--- src/rtl/seq_gen.sv ---
// Serial pattern generator: shifts a latched pattern out MSB first, repeat_n times, with idle gaps.
// Optional even-parity bit per repetition when SEQ_GEN_PARITY_EN is defined.
module seq_gen #(
   parameter int PAT_W    = 4,
   parameter int CNT_W    = 4,
   parameter int GAP_BITS = 1
) (
   input  logic             clk1,
   input  logic             rst_n,
   input  logic             start,
   input  logic [PAT_W-1:0] pattern,
   input  logic [CNT_W-1:0] repeat_n,
   output logic             o,
   output logic             valid,
   output logic             busy,
   output logic             done,
   output logic [1:0]       state_dbg
);

   typedef enum logic [1:0] {
      IDLE  = 2'd0,
      SHIFT = 2'd1,
      GAP   = 2'd2,
      DONE  = 2'd3
   } state_t;

`ifdef SEQ_GEN_PARITY_EN
   localparam int P = 1;
`else
   localparam int P = 0;
`endif
   localparam int LEN      = PAT_W + P;
   localparam int BL_W     = $clog2(LEN);
   localparam int GAP_LAST = (GAP_BITS > 0) ? GAP_BITS - 1 : 0;

   state_t             state_q, state_d;
   logic [PAT_W-1:0]   pat_q, pat_d;
   logic [PAT_W-1:0]   sh_q, sh_d;
   logic [BL_W-1:0]    bl_q, bl_d;
   logic [CNT_W-1:0]   rep_q, rep_d;
   logic [3:0]         gap_q, gap_d;
   logic               o_q, o_d;
   logic               valid_q, valid_d;
   logic               busy_q, busy_d;
   logic               done_q, done_d;
   logic               accept;
   logic [CNT_W-1:0]   rep_dec;
`ifdef SEQ_GEN_PARITY_EN
   logic               par_q, par_d;
`endif

   assign accept  = start && (repeat_n != '0);
   assign rep_dec = (rep_q != '0) ? rep_q - CNT_W'(1) : '0;

   // Registered outputs describe the state being entered, so every
   // transition sets o/valid/busy/done for the cycle that follows it.
   always_comb begin
      state_d = state_q;
      pat_d   = pat_q;
      sh_d    = sh_q;
      bl_d    = bl_q;
      rep_d   = rep_q;
      gap_d   = gap_q;
      o_d     = 1'b0;
      valid_d = 1'b0;
      busy_d  = 1'b0;
      done_d  = 1'b0;
`ifdef SEQ_GEN_PARITY_EN
      par_d   = par_q;
`endif
      case (state_q)
         IDLE, DONE: begin
            if (accept) begin
               state_d = SHIFT;
               pat_d   = pattern;
               sh_d    = {pattern[PAT_W-2:0], 1'b0};
               bl_d    = BL_W'(LEN - 1);
               rep_d   = repeat_n;
               gap_d   = '0;
               o_d     = pattern[PAT_W-1];
               valid_d = 1'b1;
               busy_d  = 1'b1;
`ifdef SEQ_GEN_PARITY_EN
               par_d   = ^pattern;
`endif
            end else begin
               state_d = IDLE;
            end
         end
         SHIFT: begin
            if (bl_q != '0) begin
               bl_d    = bl_q - BL_W'(1);
               valid_d = 1'b1;
               busy_d  = 1'b1;
`ifdef SEQ_GEN_PARITY_EN
               if (bl_q == BL_W'(1)) begin
                  o_d = par_q;
               end else begin
                  o_d  = sh_q[PAT_W-1];
                  sh_d = {sh_q[PAT_W-2:0], 1'b0};
               end
`else
               o_d  = sh_q[PAT_W-1];
               sh_d = {sh_q[PAT_W-2:0], 1'b0};
`endif
            end else begin
               rep_d = rep_dec;
               if (rep_dec == '0) begin
                  state_d = DONE;
                  done_d  = 1'b1;
               end else if (GAP_BITS > 0) begin
                  state_d = GAP;
                  gap_d   = 4'(GAP_LAST);
                  busy_d  = 1'b1;
               end else begin
                  sh_d    = {pat_q[PAT_W-2:0], 1'b0};
                  bl_d    = BL_W'(LEN - 1);
                  o_d     = pat_q[PAT_W-1];
                  valid_d = 1'b1;
                  busy_d  = 1'b1;
               end
            end
         end
         GAP: begin
            busy_d = 1'b1;
            if (gap_q != '0) begin
               gap_d = gap_q - 4'd1;
            end else begin
               state_d = SHIFT;
               sh_d    = {pat_q[PAT_W-2:0], 1'b0};
               bl_d    = BL_W'(LEN - 1);
               o_d     = pat_q[PAT_W-1];
               valid_d = 1'b1;
            end
         end
         default: state_d = IDLE;
      endcase
   end

   always_ff @(posedge clk1 or negedge rst_n) begin
      if (!rst_n) begin
         state_q <= IDLE;
         pat_q   <= '0;
         sh_q    <= '0;
         bl_q    <= '0;
         rep_q   <= '0;
         gap_q   <= '0;
         o_q     <= 1'b0;
         valid_q <= 1'b0;
         busy_q  <= 1'b0;
         done_q  <= 1'b0;
`ifdef SEQ_GEN_PARITY_EN
         par_q   <= 1'b0;
`endif
      end else begin
         state_q <= state_d;
         pat_q   <= pat_d;
         sh_q    <= sh_d;
         bl_q    <= bl_d;
         rep_q   <= rep_d;
         gap_q   <= gap_d;
         o_q     <= o_d;
         valid_q <= valid_d;
         busy_q  <= busy_d;
         done_q  <= done_d;
`ifdef SEQ_GEN_PARITY_EN
         par_q   <= par_d;
`endif
      end
   end

   assign o         = o_q;
   assign valid     = valid_q;
   assign busy      = busy_q;
   assign done      = done_q;
   assign state_dbg = state_q;

endmodule
--- config.mk ---
export PLATFORM = asap7
export DESIGN_NAME = seq_gen
export DESIGN_NICKNAME = d
export VERILOG_FILES = /design/src/rtl/seq_gen.sv
export SDC_FILE = /design/constraint.sdc
export NUM_CORES = 1
export LEC_CHECK = 0
export ABC_AREA = 1
export BUFFER_PORTS_ARGS = -buffer_cell BUFx2_ASAP7_75t_R
export CORE_MARGIN = 2.5
export CORE_UTILIZATION = 58
export CORNER = BC
export CTS_CLUSTER_SIZE = 8
export DETAILED_ROUTE_END_ITERATION = 10
export GPL_TIMING_DRIVEN = 0
export PLACE_DENSITY = 0.83
export SYNTH_ARGS = -nofsm -noshare
export SYNTH_HDL_FRONTEND = slang
export SYNTH_SLANG_ARGS = --single-unit
--- constraint.sdc ---
# times in ps, capacitances in fF
create_clock -name clk1 -period 210 [get_ports clk1]
set_input_delay 0 -clock clk1 [delete_from_list [all_inputs] [get_ports clk1]]
set_output_delay 0 -clock clk1 [all_outputs]
set_load 5 [all_outputs]
--- asap7_excerpts/config.mk ---
# Some lines of asap7/config.mk
# The design's config.mk overrides what is set with ?=.
export DONT_USE_CELLS          = *x1p*_ASAP7* *xp*_ASAP7*
export DONT_USE_CELLS          += SDF* ICG*
export MIN_ROUTING_LAYER       ?= M2
export MIN_CLK_ROUTING_LAYER   ?= M4
export MAX_ROUTING_LAYER       ?= M7
--- asap7_excerpts/tech.lef ---
# Some lines of asap7/lef/asap7_tech_1x_201209.lef
LAYER M2
  TYPE ROUTING ;
  DIRECTION HORIZONTAL ;
  WIDTH 0.018 ;
  PITCH 0.045 0.036 ;
END M2
LAYER M3
  TYPE ROUTING ;
  DIRECTION VERTICAL ;
  PITCH 0.036 ;
  WIDTH 0.018 ;
END M3
LAYER M4
  TYPE ROUTING ;
  DIRECTION HORIZONTAL ;
  PITCH 0.048 ;
  WIDTH 0.024 ;
END M4
LAYER M5
  TYPE ROUTING ;
  DIRECTION VERTICAL ;
  PITCH 0.048 ;
  WIDTH 0.024 ;
END M5
LAYER M6
  TYPE ROUTING ;
  DIRECTION HORIZONTAL ;
  PITCH 0.064 ;
  WIDTH 0.032 ;
END M6
LAYER M7
  TYPE ROUTING ;
  DIRECTION VERTICAL ;
  PITCH 0.064 ;
  WIDTH 0.032 ;
  TYPE ROUTING ;
  DIRECTION VERTICAL ;
END M7
# Some lines of asap7/lef/asap7sc7p5t_28_R_1x_220121a.lef
SITE asap7sc7p5t
  CLASS CORE ;
  SIZE 0.054 BY 0.270 ;
END asap7sc7p5t
--- asap7_excerpts/setRC.tcl ---
# Some lines of asap7/setRC.tcl
# Resistance in kohm and capacitance in fF, per um of wire. Final timing uses extracted values instead.
set_layer_rc -layer M2 -resistance 4.62311E-02 -capacitance 1.84542E-01
set_layer_rc -layer M3 -resistance 3.63251E-02 -capacitance 1.53955E-01
set_layer_rc -layer M4 -resistance 2.03083E-02 -capacitance 1.89434E-01
set_layer_rc -layer M5 -resistance 1.93005E-02 -capacitance 1.71593E-01
set_layer_rc -layer M6 -resistance 1.18619E-02 -capacitance 1.76146E-01
set_layer_rc -layer M7 -resistance 1.25311E-02 -capacitance 1.47030E-01
set_wire_rc -signal -resistance 3.23151E-02 -capacitance 1.73323E-01
set_wire_rc -clock -resistance 5.13971E-02 -capacitance 1.44549E-01
--- asap7_excerpts/cells.lib ---
/* An excerpt, not the whole library; the values are those that the flow read. Cells: for some kinds
   of gate, the type with the most total area after synthesis (run 1). It also covers part of the
   worst setup path after layout (run 1). Some of that path's arcs have their delay table, with only
   the index points near the path's slews and loads. Of an arc's conditions, only those that set its
   delay on the path are kept. The other tables are samples, cut to their first index points. All
   files have the units and conditions of the first. Everything else is left out. */
/* asap7/lib/NLDM/asap7sc7p5t_OA_RVT_FF_nldm_211120.lib.gz */
library (asap7sc7p5t_OA_RVT_FF_nldm_211120) {
  delay_model : table_lookup;
  capacitive_load_unit (1,ff);
  leakage_power_unit : "1pW";
  time_unit : "1ps";
  voltage_unit : "1V";
  nom_temperature : 0;
  nom_voltage : 0.77;
  operating_conditions (PVT_0P77V_0C) {
    process : 1;
    temperature : 0;
    voltage : 0.77;
  }
  lu_table_template (delay_template_7x7_x1) {
    variable_1 : input_net_transition;
    variable_2 : total_output_net_capacitance;
  }
  cell (OAI21x1_ASAP7_75t_R) {
    area : 0.11664;
    leakage_power () {
      value : 91.5746;
    }
    pin (Y) {
      direction : output;
      function : "(!A1 * !A2) + (!B)";
      timing () {
        related_pin : "B";
        timing_sense : negative_unate;
        timing_type : combinational;
        when : "(!A1 * A2)";
        cell_rise (delay_template_7x7_x1) {
          index_1 ("5, 10, 20, 40");
          index_2 ("0.72, 1.44");
          values ( \
            "4.5153, 5.54415", \
            "5.77036, 7.0775", \
            "7.50921, 9.28714", \
            "9.86958, 12.2873" \
          );
        }
        cell_fall (delay_template_7x7_x1) {
          index_1 ("10, 20, 40, 80");
          index_2 ("1.44, 2.88, 5.76");
          values ( \
            "9.36725, 12.2977, 18.1639", \
            "11.7389, 15.2334, 21.1872", \
            "14.8063, 19.3571, 26.8192", \
            "18.5703, 24.6103, 34.2527" \
          );
        }
      }
    }
    pin (A1) {
      direction : input;
      capacitance : 1.23921;
    }
    pin (A2) {
      direction : input;
      capacitance : 1.07892;
    }
    pin (B) {
      direction : input;
      capacitance : 1.37889;
    }
  }
}
/* asap7/lib/NLDM/asap7sc7p5t_SIMPLE_RVT_FF_nldm_211120.lib.gz */
library (asap7sc7p5t_SIMPLE_RVT_FF_nldm_250407) {
  lu_table_template (delay_template_7x7) {
    variable_1 : input_net_transition;
    variable_2 : total_output_net_capacitance;
  }
  power_lut_template (power_template_7x7) {
    variable_1 : input_transition_time;
    variable_2 : total_output_net_capacitance;
  }
  cell (NAND2x1_ASAP7_75t_R) {
    area : 0.08748;
    cell_leakage_power : 73.0228;
    leakage_power () {
      value : 73.0228;
    }
    pin (Y) {
      direction : output;
      function : "(!A) + (!B)";
      timing () {
        related_pin : "B";
        timing_sense : negative_unate;
        timing_type : combinational;
        cell_fall (delay_template_7x7) {
          index_1 ("20, 40");
          index_2 ("1.44, 2.88, 5.76");
          values ( \
            "9.95867, 13.8238, 19.9753", \
            "12.2779, 17.3905, 25.3686" \
          );
        }
      }
      internal_power () {
        related_pin : "B";
        rise_power (power_template_7x7) {
          index_1 ("5, 10, 20");
          index_2 ("0.72, 1.44");
          values ( \
            "0.258992, 0.283162", \
            "0.236216, 0.257186", \
            "0.228164, 0.240709" \
          );
        }
      }
    }
    pin (A) {
      direction : input;
      capacitance : 1.07898;
    }
    pin (B) {
      direction : input;
      capacitance : 1.08055;
    }
  }
  cell (NAND2x2_ASAP7_75t_R) {
    area : 0.1458;
    pin (Y) {
      direction : output;
      function : "(!A) + (!B)";
      timing () {
        related_pin : "B";
        timing_sense : negative_unate;
        timing_type : combinational;
        cell_rise (delay_template_7x7) {
          index_1 ("20, 40, 80");
          index_2 ("1.44, 2.88, 5.76");
          values ( \
            "10.1703, 12.9648, 17.418", \
            "13.4707, 17.103, 22.9483", \
            "18.4065, 23.1983, 30.8732" \
          );
        }
      }
    }
    pin (A) {
      direction : input;
      capacitance : 2.09909;
    }
    pin (B) {
      direction : input;
      capacitance : 2.22176;
    }
  }
  cell (NOR2x1_ASAP7_75t_R) {
    area : 0.08748;
    cell_leakage_power : 45.8729;
    leakage_power () {
      value : 45.8729;
    }
    pin (Y) {
      direction : output;
      function : "(!A * !B)";
    }
    pin (A) {
      direction : input;
      capacitance : 1.08944;
    }
    pin (B) {
      direction : input;
      capacitance : 1.10419;
    }
  }
  cell (NOR2x2_ASAP7_75t_R) {
    area : 0.1458;
    pin (Y) {
      direction : output;
      function : "(!A * !B)";
      timing () {
        related_pin : "A";
        timing_sense : negative_unate;
        timing_type : combinational;
        cell_rise (delay_template_7x7) {
          index_1 ("20, 40");
          index_2 ("2.88, 5.76, 11.52");
          values ( \
            "11.9701, 16.1739, 23.7155", \
            "14.6001, 19.6314, 28.2149" \
          );
        }
        cell_fall (delay_template_7x7) {
          index_1 ("20, 40, 80");
          index_2 ("5.76, 11.52");
          values ( \
            "16.8879, 23.7455", \
            "21.8272, 29.9906", \
            "28.4557, 39.1611" \
          );
        }
      }
    }
    pin (A) {
      direction : input;
      capacitance : 2.10831;
    }
    pin (B) {
      direction : input;
      capacitance : 2.22658;
    }
  }
}
/* asap7/lib/NLDM/asap7sc7p5t_SEQ_RVT_FF_nldm_220123.lib */
library (asap7sc7p5t_SEQ_RVT_FF_nldm_220123) {
  lu_table_template (delay_template_7x7) {
    variable_1 : input_net_transition;
    variable_2 : total_output_net_capacitance;
  }
  power_lut_template (passive_power_template_7x1) {
    variable_1 : input_transition_time;
  }
  cell (DFFASRHQNx1_ASAP7_75t_R) {
    area : 0.37908;
    leakage_power () {
      value : 190.671;
    }
    pin (QN) {
      direction : output;
      function : "IQN";
      timing () {
        related_pin : "CLK";
        timing_sense : non_unate;
        timing_type : rising_edge;
        cell_rise (delay_template_7x7) {
          index_1 ("20, 40");
          index_2 ("5.76, 11.52, 23.04");
          values ( \
            "60.2201, 76.7139, 107.432", \
            "64.1477, 80.6348, 111.372" \
          );
        }
      }
    }
    pin (CLK) {
      direction : input;
      capacitance : 0.503152;
      internal_power () {
        when : "(!D * !RESETN * !SETN * !QN)";
        rise_power (passive_power_template_7x1) {
          index_1 ("5, 10, 20");
          values ( \
            "0.3345, 0.32966, 0.324972" \
          );
        }
      }
    }
    pin (D) {
      direction : input;
      capacitance : 0.623429;
    }
    pin (RESETN) {
      direction : input;
      capacitance : 0.802909;
    }
    pin (SETN) {
      direction : input;
      capacitance : 1.16446;
    }
    ff (IQN,IQNN) {
      clear : "!SETN";
      clocked_on : "CLK";
      next_state : "!D";
      preset : "!RESETN";
    }
  }
}
* Cells and area after synthesis (run 1), for the excerpt's cell types
** Cells by type
- DFFASRHQNx1 :: number 23, area of all instances 8.719 µm²
- NAND2x1 :: number 20, area of all instances 1.750 µm²
- NOR2x1 :: number 20, area of all instances 1.750 µm²
- OAI21x1 :: number 12, area of all instances 1.400 µm²
- NAND2x2 :: number 4, area of all instances 0.583 µm²
- NOR2x2 :: number 3, area of all instances 0.437 µm²
- other types (20) :: number 72, area of all instances 6.138 µm²
- total :: number 154, area of all instances 20.776 µm²

* Worst setup path after layout (run 1), arc by arc
With extracted wires. A load is pins plus wire; the timer also models wire resistance, so a delay can differ from the table's value at that load.
** Launch
- Path kind :: register to register
- Launch clock arrival :: 36.5 ps
** Arcs
- DFFASRHQNx1 :: arc CLK->QN, transitions rise->rise, wire delay to the input 0.0 ps, input slew 31.2 ps, load 8.17 fF, arc delay 69.1 ps
- NOR2x2 :: arc A->Y, transitions rise->fall, wire delay to the input 0.5 ps, input slew 59.5 ps, load 11.07 fF, arc delay 32.7 ps
- NAND2x2 :: arc B->Y, transitions fall->rise, wire delay to the input 2.1 ps, input slew 44.7 ps, load 4.96 fF, arc delay 21.9 ps
- OAI21x1 :: arc B->Y, transitions rise->fall, wire delay to the input 0.7 ps, input slew 27.2 ps, load 4.77 fF, arc delay 20.8 ps
- NOR2x2 :: arc A->Y, transitions fall->rise, wire delay to the input 0.3 ps, input slew 29.5 ps, load 8.60 fF, arc delay 21.1 ps
- NAND2x1 :: arc B->Y, transitions rise->fall, wire delay to the input 0.9 ps, input slew 32.6 ps, load 1.61 fF, arc delay 11.9 ps
- OAI21x1 :: arc B->Y, transitions fall->rise, wire delay to the input 0.2 ps, input slew 15.8 ps, load 1.24 fF, arc delay 7.9 ps
** At the end point
- Arrival time :: 226.6 ps
- Required time :: 233.4 ps
- Path slack :: 6.7 ps

==> results of run 1 <==
## area by class of cell
type | instances | area (um2)
Clock buffer | 3 | 0.219
Tie cell | 23 | 1.01
Inverter | 30 | 1.55
Timing Repair Buffer | 35 | 2.55
Tap cell | 42 | 1.22
Clock inverter | 1 | 0.0875
Fill cell | 179 | 7.77
Sequential cell | 23 | 8.72
Multi-Input combinational cell | 100 | 10.5
Buffer | 1 | 0.0729
## metal layers
metal,GRT usage (%),part of all wire [%],vias to the layer above
M1,-,-,583
M2,7.95,32,819
M3,9.28,54,67
M4,1.41,8.8,15
M5,1.58,4.4,0
M6,0,0,0
M7,0,0,-
## path summary, 6_finish.rpt
| path | slack, ps | cells after the start | from | endpoint |
|---|---|---|---|---|
| min in group asynchronous | 4 | 4 | rst_n | sh_q[3] |
| worst max register to register | 7 | 6 | state_dbg[0] | sh_q[3] |
| worst min-delay path | 0.8 | 5 | repeat_n[1] | rep_q[1] |
| max in group asynchronous | 188 | 4 | rst_n | rep_q[1] |
| worst max-delay path | 7 | 6 | state_dbg[0] | sh_q[3] |
| worst min register to register | 39 | 1 | pat_q[3] | pat_q[3] |
## power by group
part           leakage (uW)  switching (uW)  total [uW]  internal, uW
Sequential          0.00259            67.8         324           256
Clock              0.000196            55.3        78.3          23.0
Combinational       0.00964             424         677           253
Total                0.0124             547        1080           532
## worst register-to-register path, delay by kind of cell, from the launching register on
family / cells / stage delay, ps
AOI/OAI and AO/OA: 2 / 30
DFF: 1 / 69
and+or+nand+nor: 4 / 91
## synth_stat cells, drive strengths merged
cell | instances | area [um2]
INV | 30 | 1.55
TIEHI | 1 | 0.0437
OAI21 | 12 | 1.40
NAND2 | 24 | 2.33
DFFASRHQN | 23 | 8.72
NOR2 | 23 | 2.19
AOI22 | 3 | 0.437
OR4 | 1 | 0.102
NAND3 | 4 | 0.642
AND3 | 3 | 0.262
AND2 | 4 | 0.408
OA22 | 1 | 0.146
BUF | 1 | 0.0729
AO21 | 9 | 0.802
AOI21 | 6 | 0.700
XOR2 | 1 | 0.160
OA21 | 8 | 0.816
## cell families after synthesis
kind of cell              count (synthesis)
and+or+nand+nor                          59
AOI/OAI and AO/OA                        39
buffers and inverters                    31
DFF                                      23
xor gates and xnor gates                  1
other                                     1
## flip-flops by register name, indices dropped and copies added, names as in the netlist
register / flops
sh_q: 3
valid: 1
pat_q: 4
o: 1
done: 1
busy: 1
state_dbg: 2
gap_q: 4
bl_q: 2
rep_q: 4
## stage by stage
stage                     std cells  setup slack [ps]  power, uW
after floorplan                 176              14.9        903
after global placement          234              10.6        971
after detailed placement        234              7.91        985
after CTS                       255              2.06       1070
after global routing            258             0.365       1120
final                           258              6.72       1080
## what timing repair did
action                                  4_1_cts  5_1_grt
hold endpoints to repair                     35        2
gates resized for setup                       0        0
hold buffers                                 17        2
endpoints found under the setup margin        0        5
==> metrics, run 1 <==
critical path fanouts, max=7; Die H=about 11 um; P_leak=about 0.012 uW; H-tree depth=1; M3 Wirelength=around 220 um; IO buf count=16; DR WL M4=around 36 um; WL final=408 um; Synth warnings=1; Startpoint Class=register; Mapped Area=approximately 21 um2; placed cell area=24.1 um2; Post-Syn Instances=154; Max Transition Viols Final=0; Final Hold Fails=0; post-synthesis xor/xnor area fraction=0.772%; RSZ-0062 raised after global routing=no; drt drc=0; CP Class=register to register; Pre-antenna DRT Iters=2; die area=about 120 um2; CP max stage delay=a little under 70 ps; post-synth cell types=26; Post-DP HPWL=293 um; Slew @ Worst Pin=74.0 ps; flops & latches, synth=23; CTS tree=done; most frequent cells in the layout=39 x BUFx2, 24 x INVx1, 23 x DFFASRHQNx1, 23 x TIEHIx1, 21 x NOR2x1; endpoints failing setup=0; Peak VDD IR=0.0114 V; ANT nets after route=0; Seq/Total Area, Yosys=42.0%; Pwr Density=41,700 nW/um2; Placeable Area=33.7 um2; fin area=~26 um2; status=finished, final reports clean; Adder-Cell Fraction of Synth Area=0%; synth-to-layout area growth=24.7%; RD Place Congestion=0.477; CP max stage cell=DFFASRHQNx1; Worst-path clk slew=~31 ps; gr usage total=between 4 and 5%; CTS Buf Count=3; syn_area_per_cell=between 0.1 and 0.15 um2; simple-gate share of the synthesized area=28.6%; CP bufs+invs=0; fin util=between 70% and 80%; root buf cell=BUFx2; Worst-Skew Late Latency=37 ps; first-pass GRT wire length=~660 um; Vias/cell=5.75; Hold WS=0.754 ps; min Tclk post-route=203 ps; fin nets=228; GRT overflow=0; CTS Buffer Depth=2; DRT iter0 DRCs=7; # IOs=17; WL M2=131 um; compound-cell area share of the yosys netlist=between 20% and 30%; Die Wd=11.0 um; post-DR wirelength/cell=1.58 um; Final Cycle Share=between 90% and 100%; clock skew=3.25 ps; Critical Path End Type=register; vias in the first global route=1,415; antenna fix cells=0; max cap viols=0; Max Clk Rate=just under 5000 MHz; most common cell after layout, fill and taps aside=BUFx2; clk sink count=23; Final TNS setup=0 ps; Hold WC Path Type=input port to register; largest net degree at the start of global routing=24; largest family of logic cells by synthesized area=simple AND/OR/NAND/NOR gates; required time of the worst setup path=about 230 ps; # rows=21; initial core utilization=61.7%; delay-heaviest family, CP=simple AND/OR/NAND/NOR gates; Vias=roughly 1,500; data arrival time of the worst path=227 ps; share of cells above drive strength 1=a little under a third; Setup Fix Bufs, Post-CTS=0; worst relative slew slack=about three quarters; crit path cell chain=NOR2x2 -> NAND2x2 -> OAI21x1 -> NOR2x2 -> NAND2x1 -> OAI21x1
Power figures use the tool's default switching activity.
==> run 2, diff against run 1 <==
- PLACE_DENSITY: 0.83 -> 0.85
==> run 2 against run 1 <==
Net effect:
- power is 0.17% lower
- fmax up 1.7%
- non-clock buffer count is the same
- highest routed layer unchanged
- largest cell class unchanged
- largest power group unchanged
- clock-buffer cell count unchanged
==> metrics, run 2 (synthesis results as in run 1) <==
endpoints failing setup=0 (unchanged); data arrival time of the worst path=224 ps (-3 ps); RSZ-0062 raised after global routing=no; RD Place Congestion=0.476 (-0.40%); Critical Path End Type=register; P_leak=0.0124 uW (+0.17%); Vias=1,434 (-3.4%); fin util=76.9% (about the same); most frequent cells in the layout=38 x BUFx2, 24 x INVx1, 23 x DFFASRHQNx1, 23 x TIEHIx1; root buf cell=BUFx2; Sequential Power Share=29.1% (-0.9 points); clock power share=7.3% (about the same); Placeable Area=33.7 um2 (unchanged); Pre-antenna DRT Iters=4 (+2); post-DR wirelength/cell=1.46 um (-7.5%); largest net degree at the start of global routing=24 (unchanged); worst reg2reg startpoint=state_dbg[1]; Die Wd=11.0 um (unchanged); fin nets=227 (-0.44%); DRT iter0 DRCs=52 (+45); Max Transition Viols Final=0 (unchanged); WL final=376 um (-7.8%); CP Class=register to register; Final Hold Fails=0 (unchanged); Final Cycle Share=95.2% (-1.6 points); most common cell after layout, fill and taps aside=BUFx2; CTS tree=done; CP Depth=7 (+1); clock skew=3.36 ps (+0.113 ps); Hold WC Path Type=input port to register; Startpoint Class=register; Post-DP HPWL=288 um (-1.7%); Vias/cell=5.58 (-3.0%); Resize count post-CTS=0 (unchanged); fill count=172 (-3.9%); Peak VDD IR=0.0110 V (-3.2%); min Tclk post-route=200 ps (-3.45 ps); Power Total=1080 uW (-0.17%); drt drc=0 (unchanged); R2R Setup Slk=10 ps (+3 ps); part of the power in combinational logic=63.6% (+0.9 points); Final TNS setup=0 ps (unchanged); status=finished, final reports clean; P_int=537 uW (+0.89%); CP max stage cell=DFFASRHQNx1; Die H=11.0 um (unchanged); delay-heaviest family, CP=simple AND/OR/NAND/NOR gates; initial core utilization=61.7% (unchanged); first-pass GRT wire length=624 um (-5.9%); Pwr Density=41,600 nW/um2 (-0.12%); # IOs=17 (unchanged); clk sink count=23 (unchanged); IO buf count=16 (unchanged); GRT overflow=0 (unchanged); vias in the first global route=1,434 (+1.3%); H-tree depth=1 (unchanged); # rows=21 (unchanged); Critical Path Sink=bl_q[1]; max cap viols=0 (unchanged); WL M2=126 um (-3.8%); RR Endpoint=bl_q[1]; top flop regs=gap_q x4, pat_q x4, rep_q x4; Slew @ Worst Pin=74.9 ps (+0.925 ps); R2R depth=7 (+1); Max Clk Rate=5000 MHz (+1.7%); synth-to-layout area growth=24.6% (about the same); gr usage total=3.87% (-0.32 points); CTS Buf Count=3 (unchanged); HP Start=repeat_n[3]; critical path fanouts, max=9 (+2); Worst-Skew Late Latency=37 ps (about the same); Worst Setup SP=state_dbg[1]; CP bufs+invs=1 (+1); Hold WS=0.141 ps (-0.613 ps); antenna fix cells=0 (unchanged); worst relative slew slack=76.6% (-0.29 points); Net Switching=541 uW (-1.2%); share of cells above drive strength 1=31.6% (+0.15 points); Worst-path clk slew=31 ps (about the same); crit path cell chain=INVx3 -> NOR2x2 -> NAND2x2 -> OAI21x1 -> NOR2x2 -> NAND2x1 -> OAI21x1; CTS Buffer Depth=2 (unchanged); M3 Wirelength=201 um (-9.0%); DP Worst Slack=7.39 ps (-0.526 ps); Setup WS post-layout=10.2 ps (+3.45 ps); CP max stage delay=60 ps (-9 ps); die area=121 um2 (unchanged); Sw Ratio=50.2% (-0.53 points); ANT nets after route=0 (unchanged); required time of the worst setup path=234 ps (about the same); DR WL M4=34 um (-5.6%)
run 2: cell count changes in the layout (fill, tap and decap cells not counted), sizes merged:
cell / before / now
NOR2: 24 / 23
run 2: worst min path at each step:
stage | end | depth (start not counted)
after floorplan | bl_q[0] | 0
after global placement | pat_q[2] | 1
after detailed placement | sh_q[3] | 1
after CTS | rep_q[0] | 5
after global routing | rep_q[3] | 5
final | rep_q[3] | 5
run 2: power by group through the flow:
stage | clock network [uW] | logic [uW] | registers, uW
final | 79.2 | 685 | 313
after global routing | 83.9 | 713 | 318
after CTS | 78.4 | 667 | 323
after detailed placement | 0 | 656 | 328
after global placement | 0 | 645 | 326
after floorplan | 0 | 582 | 321
run 2: area by class of cell:
| class | count | area (um2) | share of cell area, % |
|---|---|---|---|
| multi-input combinational | 99 | 10.4 | 40.1 |
| sequential | 23 | 8.72 | 33.7 |
| tie | 23 | 1.01 | 3.89 |
| buffer | 1 | 0.0729 | 0.282 |
| clock inverter | 1 | 0.0875 | 0.338 |
| clock buffer | 3 | 0.219 | 0.845 |
| inverter | 30 | 1.55 | 5.97 |
| tap | 42 | 1.22 | 4.73 |
| timing repair buffer | 35 | 2.62 | 10.1 |
run 2: worst reg2reg max path, delay by kind of cell (launching register included):
family,cells,stage delay (ps)
DFF,1,60
AOI/OAI and AO/OA,2,26
and+or+nand+nor,4,85
buffers and inverters,1,16
run 2: routing by layer:
layer | vias to the layer above | part of all wire [%] | GRT usage [%]
M7 | - | 0 | 0
M3 | 78 | 53 | 8.66
M1 | 580 | - | -
M5 | 0 | 3.7 | 1.34
M2 | 762 | 34 | 7.46
M6 | 0 | 0 | 0
M4 | 14 | 9.0 | 1.18
run 2: through the flow:
| stage | std cells | instance area (um2) |
|---|---|---|
| floorplan | 176 | 21.7 |
| finish | 257 | 25.9 |
| detailed placement | 234 | 24.1 |
| global placement | 234 | 24.1 |
| global route | 257 | 25.9 |
| CTS | 255 | 25.7 |
run 2: timing repair:
item / CTS / global route
endpoints found under the hold margin: 35 / 1
hold buffers: 17 / 1
endpoints found under the setup margin: 0 / 7
setup buffers: 0 / 1
==> run 3, diff against run 2 <==
- REMOVE_ABC_BUFFERS: not set -> 1
- SLEW_MARGIN: not set -> 20
- clock period: 210 -> 190 ps (I/O delays scaled with it)
==> run 3 against run 2 <==
Net effect:
- clock power is 9.8% higher
- worst setup slack worse by 4.6 ps
- register-to-register slack got worse by 5 ps
- cell count up 5.4%
- largest power group unchanged
- highest routed layer unchanged
==> metrics, run 3 (synthesis results as in run 1) <==
status=finished, final reports clean; dpl cells=233 (-0.43%); Placeable Area=33.7 um2 (unchanged); P_leak=0.0135 uW (+8.6%); Vias/cell=5.82 (+4.3%); Worst-Skew Late Latency=37 ps (about the same); min Tclk post-route=184 ps (-15.4 ps); Pre-antenna DRT Iters=3 (-1); endpoints failing setup=0 (unchanged); CTS tree=done; root buf cell=BUFx2; Max Transition Viols Final=0 (unchanged); top flop regs=gap_q x4, pat_q x4, rep_q x4; Power Total=1270 uW (+18%); fill count=151 (-12%); initial core utilization=61.7% (unchanged); Pwr Density=46,900 nW/um2 (+13%); Peak VDD IR=0.0120 V (+9.1%); DRT iter0 DRCs=25 (-52%); CP max stage cell=DFFASRHQNx1; CTS Buf Count=3 (unchanged); CTS Buffer Depth=2 (unchanged); Die Wd=11.0 um (unchanged); most common cell after layout, fill and taps aside=BUFx2; Slew @ Worst Pin=73.5 ps (-1.46 ps); synth-to-layout area growth=30.5%; RD Place Congestion=0.475 (-0.21%); share of cells above drive strength 1=35.8% (+4.2 points); vias in the first global route=1,477 (+3.0%); Final TNS setup=0 ps (unchanged); drt drc=0 (unchanged); RSZ-0062 raised after global routing=no; clk sink count=23 (unchanged); largest net degree at the start of global routing=24 (unchanged); Vias=1,577 (+10%); first-pass GRT wire length=682 um (+9.3%); IO buf count=16 (unchanged); worst relative slew slack=77.0% (+0.46 points); post-DR wirelength/cell=1.51 um (+3.4%); CP max stage delay=60 ps (about the same); Critical Path End Type=register; most frequent cells in the layout=40 x BUFx2, 24 x INVx1, 23 x DFFASRHQNx1, 23 x TIEHIx1, 21 x NOR2x1; WL final=410 um (+9.0%); Startpoint Class=register; Final Hold Fails=0 (unchanged); Max Clk Rate=5420 MHz (+8.4%); DR WL M4=46 um (+35%); DP Worst Slack=-12.1 ps (-19.5 ps); CP Class=register to register; Post-DP HPWL=286 um (-0.45%); crit path cell chain=INVx3 -> NAND2x2 -> BUFx3 -> OAI21x1 -> NOR2x2 -> INVx5 -> AO21x2; ANT nets after route=0 (unchanged); WL M2=133 um (+5.6%); gr usage total=4.16% (+0.29 points); antenna fix cells=0 (unchanged); # rows=21 (unchanged); final std cells w/o fill=271 (+5.4%); clock skew=3.20 ps (-0.161 ps); data arrival time of the worst path=210 ps (-14 ps); GRT overflow=0 (unchanged); M3 Wirelength=211 um (+5.0%); Final Cycle Share=97.1% (+1.9 points); Hold WC Path Type=input port to register; max cap viols=0 (unchanged); fin nets=241 (+6.2%); # IOs=17 (unchanged); critical path fanouts, max=5 (-4); required time of the worst setup path=215 ps (-19 ps); Die H=11.0 um (unchanged); H-tree depth=1 (unchanged); Worst-path clk slew=32 ps (about the same); die area=121 um2 (unchanged); Setup WS post-layout=5.58 ps (-4.59 ps)
[run 3: changes by cell type in the layout (fill, tap and decap cells not counted), sizes merged]
cell  previous run  this run
BUF             39        52
NOR2            23        24
[run 3: per-stage QoR]
| stage | hold slack [ps] | utilization (%) | cell area [um2] |
|---|---|---|---|
| detailed placement | 12.7 | 71.4 | 24.1 |
| global route | 1.10 | 80.5 | 27.1 |
| global placement | 12.8 | 71.4 | 24.1 |
| finish | 1.58 | 80.5 | 27.1 |
| CTS | 2.37 | 78.7 | 26.5 |
| floorplan | -16.9 | - | 21.7 |
[run 3: final timing paths]
check                                end          from  slack (ps)  cells after the start
worst min-delay path            pat_q[3]         start           2                      6
worst min register to register  pat_q[3]      pat_q[3]          39                      1
worst max register to register   bl_q[0]  state_dbg[1]           6                      7
min in group asynchronous       pat_q[2]         rst_n          14                      5
max in group asynchronous       rep_q[2]         rst_n         158                      5
worst max-delay path             bl_q[0]  state_dbg[1]           6                      7
[run 3: final cells by class]
class	count	area, um2	share of cell area [%]
multi-input combinational	100	10.5	38.7
sequential	23	8.72	32.2
timing repair buffer	49	3.81	14.0
inverter	30	1.55	5.70
tap	42	1.22	4.52
tie	23	1.01	3.71
clock buffer	3	0.219	0.807
clock inverter	1	0.0875	0.323
[run 3: layer usage]
metal  track usage, %  share of wire [%]  up-vias
M1                  -                  -      609
M2               8.79                 32      852
M3               8.66                 51      100
M4               1.25                 11       16
M5               1.44                4.4        0
M6                  0                  0        0
M7                  0                  0        -
[run 3: critical path, delay by kind of cell (launching register included)]
kind / cells / cell delay [ps]
AND/OR/NAND/NOR: 2 / 35
buffers and inverters: 3 / 41
AO/OA/AOI/OAI: 2 / 33
flip-flops: 1 / 60
[run 3: timing repair]
item                       4_1_cts  5_1_grt
hold buffers                    20        1
pin swaps                        2        3
setup endpoints to repair       14        5
resized for setup                1        0
hold endpoints to repair        35        3
setup buffers                    6        6
cloned                           1        0
[run 3: power by group]
| part | switching, uW | internal [uW] | total, uW |
|---|---|---|---|
| combinational | 498 | 340 | 837 |
| clock | 61.6 | 25.4 | 87.0 |
| sequential | 63.2 | 283 | 347 |
